===== config.mk =====
export PLATFORM = ihp-sg13g2
export DESIGN_NAME = uart_sipo_flat
export DESIGN_NICKNAME = d
export VERILOG_FILES = /design/src/rtl/uart_pkg.sv /design/src/rtl/uart_sipo_if.sv /design/src/rtl/uart_rx_sync.sv /design/src/rtl/uart_sipo.sv /design/src/flat_wrapper.sv
export SDC_FILE = /design/constraint.sdc
export NUM_CORES = 1
export LEC_CHECK = 0
export ABC_AREA = 1
export BUFFER_PORTS_ARGS = -buffer_cell sg13g2_buf_2
export CAP_MARGIN = 20
export CORE_UTILIZATION = 55
export CTS_CLUSTER_DIAMETER = 80
export DETAILED_ROUTE_END_ITERATION = 16
export MAX_ROUTING_LAYER = Metal4
export PLACE_DENSITY = 0.75
export SLEW_MARGIN = 20
export SYNTH_ARGS = -nofsm -noshare
export SYNTH_HDL_FRONTEND = slang
export SYNTH_SLANG_ARGS = --single-unit

===== constraint.sdc =====
create_clock -name baud_out -period 1.8 [get_ports baud_out]
set_input_delay 0.09 -clock baud_out [delete_from_list [all_inputs] [get_ports baud_out]]
set_output_delay 0.09 -clock baud_out [all_outputs]
set_load 0.02 [all_outputs]

===== src/rtl/uart_pkg.sv =====
// Shared UART definitions for the receive and transmit shifters.
//   PAR_*              : parity_type encodings (2'b11 behaves as no parity)
//   rx_state_e         : receiver state encoding
//   OVERSAMPLE_DEFAULT : default baud ticks per bit
package uart_pkg;

  localparam logic [1:0] PAR_NONE = 2'b00;
  localparam logic [1:0] PAR_ODD  = 2'b01;
  localparam logic [1:0] PAR_EVEN = 2'b10;

  localparam int unsigned OVERSAMPLE_DEFAULT = 16;

  typedef enum logic [2:0] {
    RX_IDLE,
    RX_START,
    RX_DATA,
    RX_PARITY,
    RX_STOP,
    RX_DONE
  } rx_state_e;

endpackage


===== src/rtl/uart_sipo_if.sv =====
// Receiver line/config/result bundle.
//   data_in, parity_type, stop_bits, data_length : line and frame config
//   data_out, rx_active, rx_done, parity_error, stop_error : results
// master drives the line and config; slave is the receiver.
interface uart_sipo_if;
  logic       data_in;
  logic [1:0] parity_type;
  logic       stop_bits;
  logic       data_length;
  logic [7:0] data_out;
  logic       rx_active;
  logic       rx_done;
  logic       parity_error;
  logic       stop_error;

  modport master (
    output data_in, parity_type, stop_bits, data_length,
    input  data_out, rx_active, rx_done, parity_error, stop_error
  );

  modport slave (
    input  data_in, parity_type, stop_bits, data_length,
    output data_out, rx_active, rx_done, parity_error, stop_error
  );
endinterface


===== src/rtl/uart_rx_sync.sv =====
// Two-flop synchronizer for an asynchronous line input, reset to 1 (idle).
//   clk      : destination clock
//   rst      : asynchronous active-high reset
//   async_in : raw asynchronous input
//   sync_out : synchronized output, two cycles of latency
module uart_rx_sync (
  input  logic clk,
  input  logic rst,
  input  logic async_in,
  output logic sync_out
);

  logic meta_q, meta_d;
  logic sync_q, sync_d;

  always_comb begin
    meta_d = async_in;
    sync_d = meta_q;
  end

  always_ff @(posedge clk or posedge rst) begin
    if (rst) begin
      meta_q <= 1'b1;
      sync_q <= 1'b1;
    end else begin
      meta_q <= meta_d;
      sync_q <= sync_d;
    end
  end

  assign sync_out = sync_q;

endmodule


===== src/rtl/uart_sipo.sv =====
// Serial-in/parallel-out UART receiver: start, 7/8 data bits MSB first,
// optional parity, 1/2 stop bits, sampled mid-bit on an oversampled tick.
//   baud_out : sole clock, OVERSAMPLE x bit rate
//   rst      : asynchronous active-high reset
//   rx       : line/config inputs and received word/status outputs
module uart_sipo
  import uart_pkg::*;
#(
  parameter int unsigned OVERSAMPLE = OVERSAMPLE_DEFAULT
) (
  input  logic        baud_out,
  input  logic        rst,
  uart_sipo_if.slave  rx
);

  localparam int unsigned TW = $clog2(OVERSAMPLE);
  localparam logic [TW-1:0] HALF_TICK = TW'(OVERSAMPLE / 2 - 1);
  localparam logic [TW-1:0] FULL_TICK = TW'(OVERSAMPLE - 1);

  logic rxs;

  uart_rx_sync u_sync (
    .clk      (baud_out),
    .rst      (rst),
    .async_in (rx.data_in),
    .sync_out (rxs)
  );

  rx_state_e     state_q, state_d;
  logic [TW-1:0] tick_q, tick_d;
  logic [3:0]    bit_q, bit_d;
  logic [7:0]    shift_q, shift_d;
  logic          par_acc_q, par_acc_d;
  logic [1:0]    cfg_par_q, cfg_par_d;
  logic          cfg_stop_q, cfg_stop_d;
  logic          cfg_len_q, cfg_len_d;
  logic          armed_q, armed_d;
  logic [7:0]    data_out_q, data_out_d;
  logic          rx_active_q, rx_active_d;
  logic          rx_done_q, rx_done_d;
  logic          perr_q, perr_d;
  logic          serr_q, serr_d;

  logic par_en;
  assign par_en = (cfg_par_q == PAR_ODD) || (cfg_par_q == PAR_EVEN);

  always_comb begin
    state_d     = state_q;
    tick_d      = tick_q;
    bit_d       = bit_q;
    shift_d     = shift_q;
    par_acc_d   = par_acc_q;
    cfg_par_d   = cfg_par_q;
    cfg_stop_d  = cfg_stop_q;
    cfg_len_d   = cfg_len_q;
    armed_d     = armed_q | rxs;
    data_out_d  = data_out_q;
    rx_active_d = rx_active_q;
    rx_done_d   = 1'b0;
    perr_d      = perr_q;
    serr_d      = serr_q;

    unique case (state_q)
      // armed_q stands in for the previous-sample edge detector: it remembers
      // that the line has been high since the last frame, so a fall landing in
      // the DONE cycle is still seen, and a line held low never retriggers.
      RX_IDLE: begin
        if (!rxs && armed_q) begin
          state_d    = RX_START;
          tick_d     = '0;
          armed_d    = 1'b0;
          cfg_par_d  = rx.parity_type;
          cfg_stop_d = rx.stop_bits;
          cfg_len_d  = rx.data_length;
        end
      end
      RX_START: begin
        if (tick_q == HALF_TICK) begin
          tick_d = '0;
          if (!rxs) begin
            state_d     = RX_DATA;
            rx_active_d = 1'b1;
            perr_d      = 1'b0;
            serr_d      = 1'b0;
            shift_d     = '0;
            par_acc_d   = 1'b0;
            bit_d       = '0;
          end else begin
            state_d = RX_IDLE;
          end
        end else begin
          tick_d = tick_q + 1'b1;
        end
      end
      RX_DATA: begin
        if (tick_q == FULL_TICK) begin
          tick_d    = '0;
          shift_d   = {shift_q[6:0], rxs};
          par_acc_d = par_acc_q ^ rxs;
          if (bit_q == (cfg_len_q ? 4'd7 : 4'd6)) begin
            bit_d   = '0;
            state_d = par_en ? RX_PARITY : RX_STOP;
          end else begin
            bit_d = bit_q + 1'b1;
          end
        end else begin
          tick_d = tick_q + 1'b1;
        end
      end
      RX_PARITY: begin
        if (tick_q == FULL_TICK) begin
          tick_d  = '0;
          bit_d   = '0;
          state_d = RX_STOP;
          perr_d  = (cfg_par_q == PAR_ODD) ? ~(par_acc_q ^ rxs) : (par_acc_q ^ rxs);
        end else begin
          tick_d = tick_q + 1'b1;
        end
      end
      RX_STOP: begin
        if (tick_q == FULL_TICK) begin
          tick_d = '0;
          if (!rxs) serr_d = 1'b1;
          if (bit_q == {3'b000, cfg_stop_q}) begin
            // Results are registered here so they are visible in the DONE cycle.
            state_d     = RX_DONE;
            data_out_d  = shift_q;
            rx_done_d   = 1'b1;
            rx_active_d = 1'b0;
            armed_d     = rxs;
          end else begin
            bit_d = bit_q + 1'b1;
          end
        end else begin
          tick_d = tick_q + 1'b1;
        end
      end
      RX_DONE: begin
        state_d = RX_IDLE;
      end
      default: begin
        state_d = RX_IDLE;
      end
    endcase
  end

  always_ff @(posedge baud_out or posedge rst) begin
    if (rst) begin
      state_q     <= RX_IDLE;
      tick_q      <= '0;
      bit_q       <= '0;
      shift_q     <= '0;
      par_acc_q   <= 1'b0;
      cfg_par_q   <= PAR_NONE;
      cfg_stop_q  <= 1'b0;
      cfg_len_q   <= 1'b0;
      armed_q     <= 1'b0;
      data_out_q  <= '0;
      rx_active_q <= 1'b0;
      rx_done_q   <= 1'b0;
      perr_q      <= 1'b0;
      serr_q      <= 1'b0;
    end else begin
      state_q     <= state_d;
      tick_q      <= tick_d;
      bit_q       <= bit_d;
      shift_q     <= shift_d;
      par_acc_q   <= par_acc_d;
      cfg_par_q   <= cfg_par_d;
      cfg_stop_q  <= cfg_stop_d;
      cfg_len_q   <= cfg_len_d;
      armed_q     <= armed_d;
      data_out_q  <= data_out_d;
      rx_active_q <= rx_active_d;
      rx_done_q   <= rx_done_d;
      perr_q      <= perr_d;
      serr_q      <= serr_d;
    end
  end

  assign rx.data_out     = data_out_q;
  assign rx.rx_active    = rx_active_q;
  assign rx.rx_done      = rx_done_q;
  assign rx.parity_error = perr_q;
  assign rx.stop_error   = serr_q;

endmodule


===== src/flat_wrapper.sv =====
// flat-port wrapper written by rule: the top's interface ports become plain ports
module uart_sipo_flat import uart_pkg::*;
#(
  parameter int unsigned OVERSAMPLE = OVERSAMPLE_DEFAULT
)
  (baud_out, rst, rx_data_in, rx_parity_type, rx_stop_bits, rx_data_length, rx_data_out, rx_rx_active, rx_rx_done, rx_parity_error, rx_stop_error);
  uart_sipo_if rx_i ();
  input  logic baud_out;
  input  logic rst;
  input wire logic [$bits(rx_i.data_in)-1:0] rx_data_in;
  input wire logic [$bits(rx_i.parity_type)-1:0] rx_parity_type;
  input wire logic [$bits(rx_i.stop_bits)-1:0] rx_stop_bits;
  input wire logic [$bits(rx_i.data_length)-1:0] rx_data_length;
  output wire logic [$bits(rx_i.data_out)-1:0] rx_data_out;
  output wire logic [$bits(rx_i.rx_active)-1:0] rx_rx_active;
  output wire logic [$bits(rx_i.rx_done)-1:0] rx_rx_done;
  output wire logic [$bits(rx_i.parity_error)-1:0] rx_parity_error;
  output wire logic [$bits(rx_i.stop_error)-1:0] rx_stop_error;
  assign rx_i.data_in = rx_data_in;
  assign rx_i.parity_type = rx_parity_type;
  assign rx_i.stop_bits = rx_stop_bits;
  assign rx_i.data_length = rx_data_length;
  assign rx_data_out = rx_i.data_out;
  assign rx_rx_active = rx_i.rx_active;
  assign rx_rx_done = rx_i.rx_done;
  assign rx_parity_error = rx_i.parity_error;
  assign rx_stop_error = rx_i.stop_error;
  uart_sipo #(.OVERSAMPLE(OVERSAMPLE)) u_core (.baud_out(baud_out), .rst(rst), .rx(rx_i));
endmodule

# Yosys cells after proc, flatten, opt, wreduce, memory -nomap -nowiden
# Cells that the tools add are included.
# totals
romBits	0
latchBits	0
ram_bits	0
word_cells	108
register_bits	39
n_memories	0
out_inout_bits	12
in_bits	7
# classes
muxes	48
shifts	0
reduce_logical	19
n_eq_ne	20
n_bitwise	3
order_cmp	0
multipliers	0
n_div	0
addsub	2
# op_table
op	n
$mux W4	10
$mux W3	8
$mux W8	3
$mux W1	17
$pmux W4 S4	1
$pmux W8 S2	1
$pmux W3 S5	1
$ne A2 B1 Y1 const B	7
$reduce_and A7 Y1	2
$pmux W4 S3	1
$pmux W1 S2	5
$reduce_and A5 Y1	2
$add A4 B1 Y4 const B	2
$reduce_and A4 Y1	2
$eq A3 B2 Y1 const B	2
$ne A2 B2 Y1 const B	3
$reduce_bool A2 Y1	3
$eq A4 B1 Y1	1
$eq A4 B3 Y1 const B	1
$eq A4 B4 Y1	1
$eq A4 B4 Y1 const B	1
$reduce_and A2 Y1	2
$reduce_bool A4 Y1	1
$eq A3 B1 Y1 const B	1
other kinds (14)	14

# Depth between registers and ports, before layout
# Gate-level depths: netlist of run 1.
# logic_depth
word_depth	6
depth_mapped	9
ltp_nobuf	9

# By module
# A second synthesis of run 1 with hierarchy kept.
# unflattened
cells_unflattened	213
area_unflattened_um2	3518.0
# modules_own_cells
mod	area_per_inst_um2	cells_per_inst	instances	seq_area_each_um2
uart_sipo	3398.3	208	1	1812.6
uart_rx_sync	119.8	5	1	98.0

# Worst setup path before layout of run 1
# No wires, ideal clock.
# synth_timing
path_type	register to register
from	register u_core.tick_q[0]
to	register u_core.shift_q[0]
period_less_slack_ps	960
path_slack_ps	840
path_stages_with_launch	8
t_arrival_ps	841
path_buffers	0
t_required_ps	1681
setup_ps	119
path_cell_list	dfrbpq_1 nand2_2 nor2b_2 nand3_1 a21oi_2 nand2_2 nand2_1 nand2_1
# synth_via
elab_chain_cells	3
elab_cells_between_ends	5
classes_between	eq/ne (4); reduce/logical (1)
# synth_lines
element	line	text
start: declaration	uart_sipo.sv:30	logic [TW-1:0] tick_q, tick_d;
start signal: assignment	uart_sipo.sv:165	tick_q <= tick_d;
$eq A4 B3 Y1 / $eq A4 B4 Y1 (equally long branches)	uart_sipo.sv:78, uart_sipo.sv:96	
$ne A2 B1 Y1 (no line)	n/a	
$reduce_and A4 Y1 (no line) *	n/a	
end signal: assignment	uart_sipo.sv:167	shift_q <= shift_d;
end: declaration	uart_sipo.sv:32	logic [7:0] shift_q, shift_d;
# Mark *: on every way between the ends. The rest lies on a longest branch, timed or not.
# A chain may end at the register's enable or synchronous reset.

# Worst setup path in the final report of run 1
# layout_timing
from	register u_core.bit_q[0]
to	register u_core.data_out_q[6] (netlist: u_core.rx.data_out[6])
# layout_via
elab_chain_cells	2
# layout_lines
element	line	text
start: declaration	uart_sipo.sv:31	logic [3:0] bit_q, bit_d;
start signal: assignment	uart_sipo.sv:166	bit_q <= bit_d;
$eq A4 B1 Y1	uart_sipo.sv:124	if (bit_q == {3'b000, cfg_stop_q}) begin
$reduce_and A3 Y1 (no line)	n/a	
end signal: assignment	uart_sipo.sv:173	data_out_q <= data_out_d;
end: declaration	uart_sipo.sv:38	logic [7:0] data_out_q, data_out_d;
# No other way between the ends.

==> results of run 1 <==
[per-layer routing]
layer | track usage (%) | share of wire (%) | vias to the layer above
Metal1 | - | - | 788
Metal2 | 16.3 | 53 | 631
Metal3 | 10.2 | 43 | 34
Metal4 | 0 | 4.1 | 0
Metal5 | - | 0 | -
[worst paths after layout]
check                                               start                                end  cells after the start
max                           u_core.bit_q[0]$_DFFE_PP0P_  u_core.rx.data_out[6]$_DFFE_PP0P_                      6
min                                     rx_parity_type[0]    u_core.cfg_par_q[0]$_DFFE_PP0P_                      3
max reg2reg                   u_core.bit_q[0]$_DFFE_PP0P_  u_core.rx.data_out[6]$_DFFE_PP0P_                      6
min reg2reg                u_core.u_sync.meta_q$_DFF_PP1_   u_core.u_sync.sync_out$_DFF_PP1_                      0
max in group asynchronous                             rst  u_core.rx.data_out[6]$_DFFE_PP0P_                      4
min in group asynchronous                             rst      u_core.shift_q[1]$_DFFE_PP0P_                      2
[cell type report]
cell class	count	area [sq um]	area share, %
repair buffers	27	238	6.19
clock inverters	1	5.44	0.142
inverters	21	118	3.07
flip-flops and latches	39	1910	49.7
clock buffers	9	131	3.40
multi-input cells	155	1440	37.5
[sequential cells by signal, summed over array words and instances, names as in the netlist, 2 cells and up]
register and count:
u_core.bit_q 4, u_core.cfg_par_q 2, u_core.tick_q 4, u_core.shift_q 8
u_core.state_q 3, u_core.rx.data_out 8
[cell usage in the layout (no fill, tap or decap), drive strengths merged]
master and n:
nand2 71, xor2 1, nand4 1, o21ai 7
mux2 11, a21oi 9, nor2 25, dfrbpq 39
dlygate4sd3 1, nor3 5, and2 1, nand3 12
nor2b 3, xnor2 7, buf 35, nand2b 2
inv 22
[metrics by stage]
step	setup slack (ps)	total power, uW	hold WS (ps)
finish	546	2600	49.1
global route	421	2760	31.8
CTS	523	2620	46.0
detailed placement	549	2250	192
global placement	543	2230	191
floorplan	823	2050	141
[tightest hold or removal path: cells and delay by family]
| kind | cells | cell delay [ps] |
|---|---|---|
| AO/OA/AOI/OAI | 1 | 50 |
| AND/OR/NAND/NOR | 1 | 30 |
| buffers and inverters | 1 | 60 |
[synth_stat cells]
cell | instances | area (sq um)
nand4_1 | 1 | 10.9
and2_1 | 1 | 9.07
dfrbpq_1 | 39 | 1910
nor2_1 | 19 | 138
xnor2_1 | 7 | 102
inv_2 | 2 | 14.5
nand2_2 | 5 | 54.4
nor2b_1 | 2 | 18.1
a21oi_1 | 8 | 72.6
inv_1 | 19 | 103
nand3_1 | 12 | 109
nor3_2 | 2 | 32.7
a21oi_2 | 1 | 14.5
o21ai_1 | 7 | 63.5
nor2_2 | 6 | 65.3
buf_2 | 1 | 9.07
xor2_1 | 1 | 14.5
mux2_1 | 11 | 200
nor2b_2 | 1 | 12.7
nand2_1 | 66 | 479
nor3_1 | 3 | 27.2
nand2b_1 | 2 | 18.1
[power by group]
group | internal (uW) | total (uW) | switching [uW]
logic | 257 | 697 | 440
clock network | 185 | 371 | 186
registers | 1430 | 1530 | 104
total | 1870 | 2600 | 730
[kinds of logic (layout without fill, tap and decap cells)]
| logic type | after synthesis | in the layout |
|---|---|---|
| mux | 11 | 11 |
| compound gates | 16 | 16 |
| xor+xnor | 8 | 8 |
| flops | 39 | 39 |
| simple gates | 120 | 120 |
| buf+inv | 22 | 58 |
==> flow_metrics.env, run 1 <==
export IMPL_cts_tree="done"
export IMPL_final_area_sq_um=3840
export IMPL_syn_inst=216
export IMPL_drive_gt1_share_pct=17.5
export IMPL_rows=20
export IMPL_worst_path_buf_inv=2
export IMPL_syn_mean_instance_area_sq_um=16.1
export IMPL_wl_metal3_microns=2310
export IMPL_synth_xor_area_share_pct=3.34
export IMPL_synthSimpleGateAreaFrac_pct=28.0
export IMPL_clkLatencyLatePin_ps=220
export IMPL_start_util_pct=58.1
export IMPL_worst_path_max_delay_cell="dfrbpq_1"
export IMPL_critical_path_top_delay_family="simple AND/OR/NAND/NOR gates"
export IMPL_diodes=0
export IMPL_tns_ps=0
export IMPL_max_slew_margin_rel_pct=91.1
export IMPL_endpoint_kind="flip-flop"
export IMPL_antenna_found_initial=0
export IMPL_min_period_ps=1250
export IMPL_yosysSeqAreaShare_pct=54.9
export IMPL_wl_microns=5400
export IMPL_crit_path_start_kind="flip-flop"
export IMPL_numCtsBuffers=9
export IMPL_placed_cells=241
export IMPL_drt_iter0_drc=118
export IMPL_cts_htree_levels=3
export IMPL_worst_pin_slew_ps=223
export IMPL_place_area_sq_um=3690
export IMPL_period_share_pct=69.7
export IMPL_avgViaCountPerCell=5.77
export IMPL_die_x_microns=115
export IMPL_cts_clk_slew_worst_paths_ps=40
export IMPL_p_per_area_nw_per_um2=677
export IMPL_ys_types=22
export IMPL_ant_nets=0
export IMPL_status="completed"
export IMPL_cp_common_cell="nand2_1"
export IMPL_metal4_wirelength_microns=222
export IMPL_setup_viol=0
export IMPL_areaGrowthSynthToFinish_pct=10.5
export IMPL_postCtsHoldBufs=1
export IMPL_drv_cap=0
export IMPL_numPortBuffers=18
export IMPL_ioPinCount=19
export IMPL_die_h_microns=115
export IMPL_drt_metal2_wl_microns=2860
export IMPL_dpl_hpwl_microns=4120
export IMPL_syn_num_nets=223
export IMPL_drc=0
export IMPL_cts_post_setup_buffers_inserted=0
export IMPL_first_global_vias=1526
export IMPL_min_path_type="in2reg"
export IMPL_r2r_slack_ps=550
export IMPL_first_pass_iters=4
export IMPL_tap_cells=0
export IMPL_fmax_mhz=797
export IMPL_detail_route_wl_per_cell_microns=21.4
export IMPL_vias=1453
export IMPL_grt_use_total_pct=8.96
export IMPL_cts_buffer_depth=2
export IMPL_cp_arrival_ps=1350
export IMPL_slowest_delay_ps=260
export IMPL_critPathMaxFanout=6
export IMPL_grt_pass1_wl_microns=9190
export IMPL_post_route_util_pct=64.2
export IMPL_hold_viol=0
export IMPL_clock_root_buffer="buf_4"
export IMPL_synthesis_area_sq_um=3480
export IMPL_synth_compound_area_share_pct=4.33
export IMPL_cts_sinks=39
export IMPL_cp_required_ps=1900
export IMPL_yosys_warnings=1
export IMPL_worstPathCellList="xnor2_1 -> nand2_1 -> inv_1 -> nand2_1 -> buf_1 -> mux2_1"
export IMPL_fin_nets=260
export IMPL_slew_violations=0
export IMPL_ir_drop_mv=8.72
export IMPL_rsz0062_at_grt="no"
export IMPL_num_fill_cells=327
export IMPL_worstSetupPathType="reg2reg"
export IMPL_drv_fanout=0
export IMPL_ctsResizeCount=0
export IMPL_grt_max_degree=9
export IMPL_clock_skew_ps=7.74
export IMPL_synth_comb_area_leader="simple AND/OR/NAND/NOR gates"
export IMPL_routabilityCongestion=0.589
export IMPL_die_area_sq_um=13100
export IMPL_p_leak_uw=0.147
export IMPL_overflow=0
export IMPL_synthMuxAreaShare_pct=5.74
export IMPL_final_cells=252
export IMPL_yosys_register_bits=39
export IMPL_core_sq_um=5990
Note: power is estimated with default switching activity, not from simulation.
==> run 2, diff against run 1 <==
CORE_UTILIZATION = 52   (was 55)
clock period = 1.1 ns   (was 1.8 ns; I/O delays follow)
==> run 2 against run 1 <==
Against the previous run:
- the run now ends with negative setup slack unresolved
- core utilization is 0.65 points higher
- routed wire length grew 5.0%
- cell area up 8.6%
- flip-flop and latch count stayed put
- hold slack lost 24 ps
- power is 77% higher
- register-to-register slack lost 550 ps
- first-iteration DRC count up 14%
- clock-buffer cell count did not move
- maximum frequency increased by 13%
- via count is 5.9% higher
- die area increased by 4.0%
- critical path type unchanged
==> flow_metrics.env, run 2 (same netlist as run 1, synthesis figures left out) <==
export IMPL_status="complete, but fails checks"
export IMPL_violations="negative setup slack"
export IMPL_post_route_util_pct=64.8
export IMPL_rr_endpoint="u_core.bit_q[2]$_DFFE_PP0P_"
export IMPL_num_fill_cells=342
export IMPL_die_h_microns=117
export IMPL_diodes=0
export IMPL_layout_common_cells="57 x nand2_1, 34 x dfrbpq_1, 23 x buf_1"
export IMPL_holdPathStages=2
export IMPL_min_from="rx_stop_bits"
export IMPL_crit_path_start_kind="flip-flop"
export IMPL_cp_arrival_ps=1210
export IMPL_slew_violations=0
export IMPL_clockPowerShare_pct=13.2
export IMPL_fin_nets=285
export IMPL_period_share_pct=101
export IMPL_drv_cap=0
export IMPL_detail_route_wl_per_cell_microns=20.5
export IMPL_pwr_share_seq_pct=54.9
export IMPL_comb_power_share_pct=32.0
export IMPL_drt_iter0_drc=134
export IMPL_max_slew_margin_rel_pct=90.8
export IMPL_wl_metal3_microns=2290
export IMPL_tns_ps=-7.45
export IMPL_worstPathCellList="buf_1 -> nor3_2 -> buf_4 -> a21oi_1 -> nor2_1 -> nand3_1 -> nand2_2"
export IMPL_cts_sinks=39
export IMPL_critPathMaxFanout=7
export IMPL_numPortBuffers=18
export IMPL_min_path_type="in2reg"
export IMPL_cts_tree="done"
export IMPL_min_period_ps=1110
export IMPL_antenna_found_initial=0
export IMPL_ioPinCount=19
export IMPL_tap_cells=0
export IMPL_ir_drop_mv=7.81
export IMPL_cts_buffer_depth=2
export IMPL_first_pass_iters=4
export IMPL_areaGrowthSynthToFinish_pct=20.0
export IMPL_worst_pin_slew_ps=230
export IMPL_overflow=0
export IMPL_die_x_microns=117
export IMPL_dpl_hpwl_microns=4070
export IMPL_place_area_sq_um=3800
export IMPL_clkLatencyLatePin_ps=220
export IMPL_cts_htree_levels=3
export IMPL_hold_viol=0
export IMPL_grt_max_degree=9
export IMPL_fmax_mhz=903
export IMPL_r2r_slack_ps=-7
export IMPL_pre_cts_slack_ps=28.8
export IMPL_drive_gt1_share_pct=24.9
export IMPL_grt_pass1_wl_microns=9010
export IMPL_endpoint_kind="flip-flop"
export IMPL_worstSetupPathType="reg2reg"
export IMPL_ant_nets=0
export IMPL_start_util_pct=54.0
export IMPL_metal4_wirelength_microns=183
export IMPL_cts_clk_slew_worst_paths_ps=40
export IMPL_power_switching_uw=1310
export IMPL_p_leak_uw=0.162
export IMPL_final_common_cell="nand2_1"
export IMPL_p_per_area_nw_per_um2=1100
export IMPL_rr_startpoint="u_core.state_q[0]$_DFFE_PP0P_"
export IMPL_die_area_sq_um=13600
export IMPL_switching_share_pct=28.6
export IMPL_drv_fanout=0
export IMPL_cp_required_ps=1200
export IMPL_wl_microns=5670
export IMPL_slowest_delay_ps=220
export IMPL_routabilityCongestion=0.577
export IMPL_internal_power_uw=3280
export IMPL_drc=0
export IMPL_first_global_vias=1562
export IMPL_rows=21
export IMPL_reg2regPathDepth=7
export IMPL_vias=1539
export IMPL_drt_metal2_wl_microns=3190
export IMPL_power_uw=4590
export IMPL_final_area_sq_um=4170
export IMPL_grt_use_total_pct=8.19
export IMPL_numCtsBuffers=9
export IMPL_clock_skew_ps=8.68
export IMPL_clock_root_buffer="buf_4"
export IMPL_core_sq_um=6440
export IMPL_avgViaCountPerCell=5.56
export IMPL_finalWorstSetupSlack_ps=-7.45
export IMPL_setup_viol=1
export IMPL_rsz0062_at_grt="yes"
export IMPL_whs_endpoint="u_core.cfg_stop_q$_DFFE_PP0P_"
export IMPL_worst_path_max_delay_cell="dfrbpq_2"
==> run 2: changes by cell type in the layout (fill, tap and decap cells not counted), moves of 5 or more <==
| cell | change |
|---|---|
| buf_1 | +15 |
| nand2_1 | -9 |
| nand2_2 | +9 |
| dfrbpq_1 | -5 |
| dfrbpq_2 | +5 |
==> run 2: what timing repair did <==
action | CTS | global route
gates resized for setup | 0 | 22
hold buffers | 2 | 2
endpoints found under the setup margin | 0 | 28
setup buffers | 0 | 9
endpoints found under the hold margin | 2 | 2
==> run 2: layout make-up <==
type                            count  area [sq um]  area share, %
Clock inverter                      1          5.44          0.130
Inverter                           21           120           2.87
Multi-Input combinational cell    155          1490           35.6
Timing Repair Buffer               52           513           12.3
Clock buffer                        9           131           3.13
Sequential cell                    39          1920           46.0
==> run 2: per-stage QoR <==
step / std cells / hold slack [ps]
after global placement: 254 / 164
after CTS: 266 / 16.4
after global routing: 277 / 9.27
after detailed placement: 254 / 167
after floorplan: 216 / 106
final: 277 / 25.4
==> run 2: worst max-delay path, delay by kind of cell (launching register included) <==
family          cells  cell delay [ps]
simple gates        4              410
compound gates      1              110
flops               1              220
buf+inv             2              240
==> run 2: layer usage <==
metal | track usage (%) | share of wire, % | vias up
Metal5 | - | 0 | -
Metal4 | 0 | 3.2 | 0
Metal3 | 8.55 | 40 | 36
Metal2 | 15.9 | 56 | 661
Metal1 | - | - | 842
==> run 2: how the worst max path moves through the flow <==
stage / endpoint / slack, ps / from
4_1_cts: u_core.bit_q[2]$_DFFE_PP0P_ / 20 / u_core.state_q[0]$_DFFE_PP0P_
3_3_place_gp: u_core.bit_q[1]$_DFFE_PP0P_ / 60 / u_core.state_q[0]$_DFFE_PP0P_
3_5_place_dp: u_core.bit_q[2]$_DFFE_PP0P_ / 30 / u_core.state_q[0]$_DFFE_PP0P_
6_report: u_core.bit_q[2]$_DFFE_PP0P_ / -7 / u_core.state_q[0]$_DFFE_PP0P_
5_1_grt: u_core.bit_q[2]$_DFFE_PP0P_ / -70 / u_core.state_q[0]$_DFFE_PP0P_
2_1_floorplan: u_core.shift_q[0]$_DFFE_PP0P_ / 140 / u_core.tick_q[0]$_DFFE_PP0P_
==> run 2: power groups by stage <==
stage	sequential, uW	combinational, uW	clock, uW
5_1_grt	2550	1630	682
6_report	2520	1470	604
4_1_cts	2510	1210	620
3_5_place_dp	2530	1200	0
3_3_place_gp	2520	1190	0
2_1_floorplan	2510	851	0
==> run 3, diff against run 2 <==
CORE_UTILIZATION = 55   (was 52)
clock period = 1.2 ns   (was 1.1 ns; I/O delays follow)
==> run 3 against run 2 <==
Against the previous run:
- the run now ends clean
- power shrank 13%
- via count shrank 5.2%
- critical path depth is the same
- clock skew shrank 2.6 ps
- combinational power shrank 22%
- routed wire length shrank 9.7%
- cell count shrank 4.0%
- maximum frequency grew 1.6%
- first-iteration DRC count grew 5.2%
- worst setup slack gained 120 ps
- global-route usage shrank 0.080 points
- sequential share of layout area grew 2.2 points
- largest cell class unchanged
==> flow_metrics.env, run 3 (same netlist as run 1, synthesis figures left out) <==
export IMPL_status="completed"
export IMPL_cts_buffer_depth=2
export IMPL_grt_use_metal4_pct=0
export IMPL_fin_nets=274
export IMPL_crit_path_start_kind="flip-flop"
export IMPL_antenna_found_initial=0
export IMPL_rows=20
export IMPL_start_util_pct=58.1
export IMPL_cts_tree="done"
export IMPL_cts_sinks=39
export IMPL_avgViaCountPerCell=5.48
export IMPL_critPathMaxFanout=7
export IMPL_ant_nets=0
export IMPL_layout_common_cells="66 x nand2_1, 38 x dfrbpq_1, 22 x buf_2"
export IMPL_slew_violations=0
export IMPL_hold_viol=0
export IMPL_p_leak_uw=0.145
export IMPL_ir_drop_mv=11.5
export IMPL_rr_startpoint="u_core.state_q[1]$_DFFE_PP0P_"
export IMPL_r2r_slack_ps=110
export IMPL_grt_most_used_layer="Metal2"
export IMPL_grt_max_degree=9
export IMPL_crit_start="u_core.state_q[1]$_DFFE_PP0P_"
export IMPL_tns_ps=0
export IMPL_period_share_pct=90.9
export IMPL_drt_iter0_drc=141
export IMPL_min_period_ps=1090
export IMPL_worst_pin_slew_ps=192
export IMPL_tap_cells=0
export IMPL_endpoint_kind="flip-flop"
export IMPL_numPortBuffers=18
export IMPL_cts_htree_levels=3
export IMPL_max_slew_margin_rel_pct=92.3
export IMPL_num_fill_cells=308
export IMPL_grt_use_total_pct=8.11
export IMPL_routabilityCongestion=0.584
export IMPL_cts_clk_slew_worst_paths_ps=40
export IMPL_vias=1459
export IMPL_die_area_sq_um=13100
export IMPL_areaGrowthSynthToFinish_pct=14.2
export IMPL_min_path_type="in2reg"
export IMPL_overflow=0
export IMPL_grt_use_metal2_pct=14.5
export IMPL_first_pass_iters=4
export IMPL_setup_viol=0
export IMPL_diodes=0
export IMPL_min_from="rx_data_length"
export IMPL_drv_cap=0
export IMPL_rsz0062_at_grt="no"
export IMPL_dpl_hpwl_microns=3870
export IMPL_fmax_mhz=917
export IMPL_final_common_cell="nand2_1"
export IMPL_cp_required_ps=1300
export IMPL_core_sq_um=5990
export IMPL_first_global_vias=1486
export IMPL_die_h_microns=115
export IMPL_wl_microns=5120
export IMPL_clock_skew_ps=6.13
export IMPL_drive_gt1_share_pct=19.2
export IMPL_clkLatencyLatePin_ps=220
export IMPL_use_metal3_pct=9.46
export IMPL_detail_route_wl_per_cell_microns=19.2
export IMPL_numCtsBuffers=9
export IMPL_drc=0
export IMPL_worstSetupPathType="reg2reg"
export IMPL_cp_arrival_ps=1190
export IMPL_die_x_microns=115
export IMPL_drv_fanout=0
export IMPL_finalWorstSetupSlack_ps=110
export IMPL_grt_pass1_wl_microns=8340
export IMPL_clock_root_buffer="buf_4"
export IMPL_ioPinCount=19
export IMPL_p_per_area_nw_per_um2=1000
export IMPL_pre_cts_slack_ps=45.0
run 3: cell types whose count changed in the layout (fill, tap and decap cells not counted), sizes merged:
cell | previous run | this run
buf | 57 | 48
dlygate4sd3 | 4 | 2
run 3: timing repair:
item / 4_1_cts / 5_1_grt
gates resized for setup: 0 / 5
hold endpoints to repair: 1 / 1
setup endpoints to repair: 0 / 16
hold buffers: 1 / 1
setup buffers: 0 / 5
run 3: per-stage QoR:
stage	power, uW	hold slack (ps)	utilization, %	instance area, sq um	instances
after floorplan	3080	111	-	3480	216
after global placement	3350	170	62.6	3750	249
after detailed placement	3380	174	62.6	3750	249
after CTS	3950	7.84	65.2	3900	260
after global routing	4220	12.9	66.3	3970	266
final	3990	32.3	66.3	3970	266
run 3: cell type report:
type | instances | area (sq um) | share of cell area [%]
flip-flops and latches | 39 | 1910 | 48.1
clock buffers | 9 | 131 | 3.29
multi-input cells | 155 | 1450 | 36.5
clock inverters | 1 | 5.44 | 0.137
inverters | 21 | 118 | 2.97
repair buffers | 41 | 356 | 8.95
run 3: power breakdown:
group,total [uW],internal [uW],switching (uW)
Clock,556,277,279
Sequential,2290,2150,148
Combinational,1140,445,691
Total,3990,2870,1120
run 3: layer usage:
| layer | share of wire (%) | wire [microns] | vias up |
|---|---|---|---|
| Metal3 | 44 | 2260 | 18 |
| Metal5 | 0 | 0 | - |
| Metal2 | 54 | 2790 | 622 |
| Metal4 | 1.3 | 69 | 0 |
| Metal1 | - | - | 819 |
run 3: path summary, 6_finish.rpt:
path                       cells past startpoint                               end
hold reg to reg                                0  u_core.u_sync.sync_out$_DFF_PP1_
setup reg to reg                               7       u_core.bit_q[2]$_DFFE_PP0P_
min in group asynchronous                      2     u_core.shift_q[0]$_DFFE_PP0P_
max in group asynchronous                      4      u_core.tick_q[1]$_DFFE_PP0P_
setup / recovery                               7       u_core.bit_q[2]$_DFFE_PP0P_
hold / removal                                 2      u_core.cfg_len_q$_DFFE_PP0P_
run 3: critical path, stage by stage, from the launching register on:
cell and delay (ps):
dfrbpq_1 240, inv_1 60, nor3_2 110, buf_1 190
a21oi_1 160, nor2_1 100, nand3_1 80, nand2_1 40
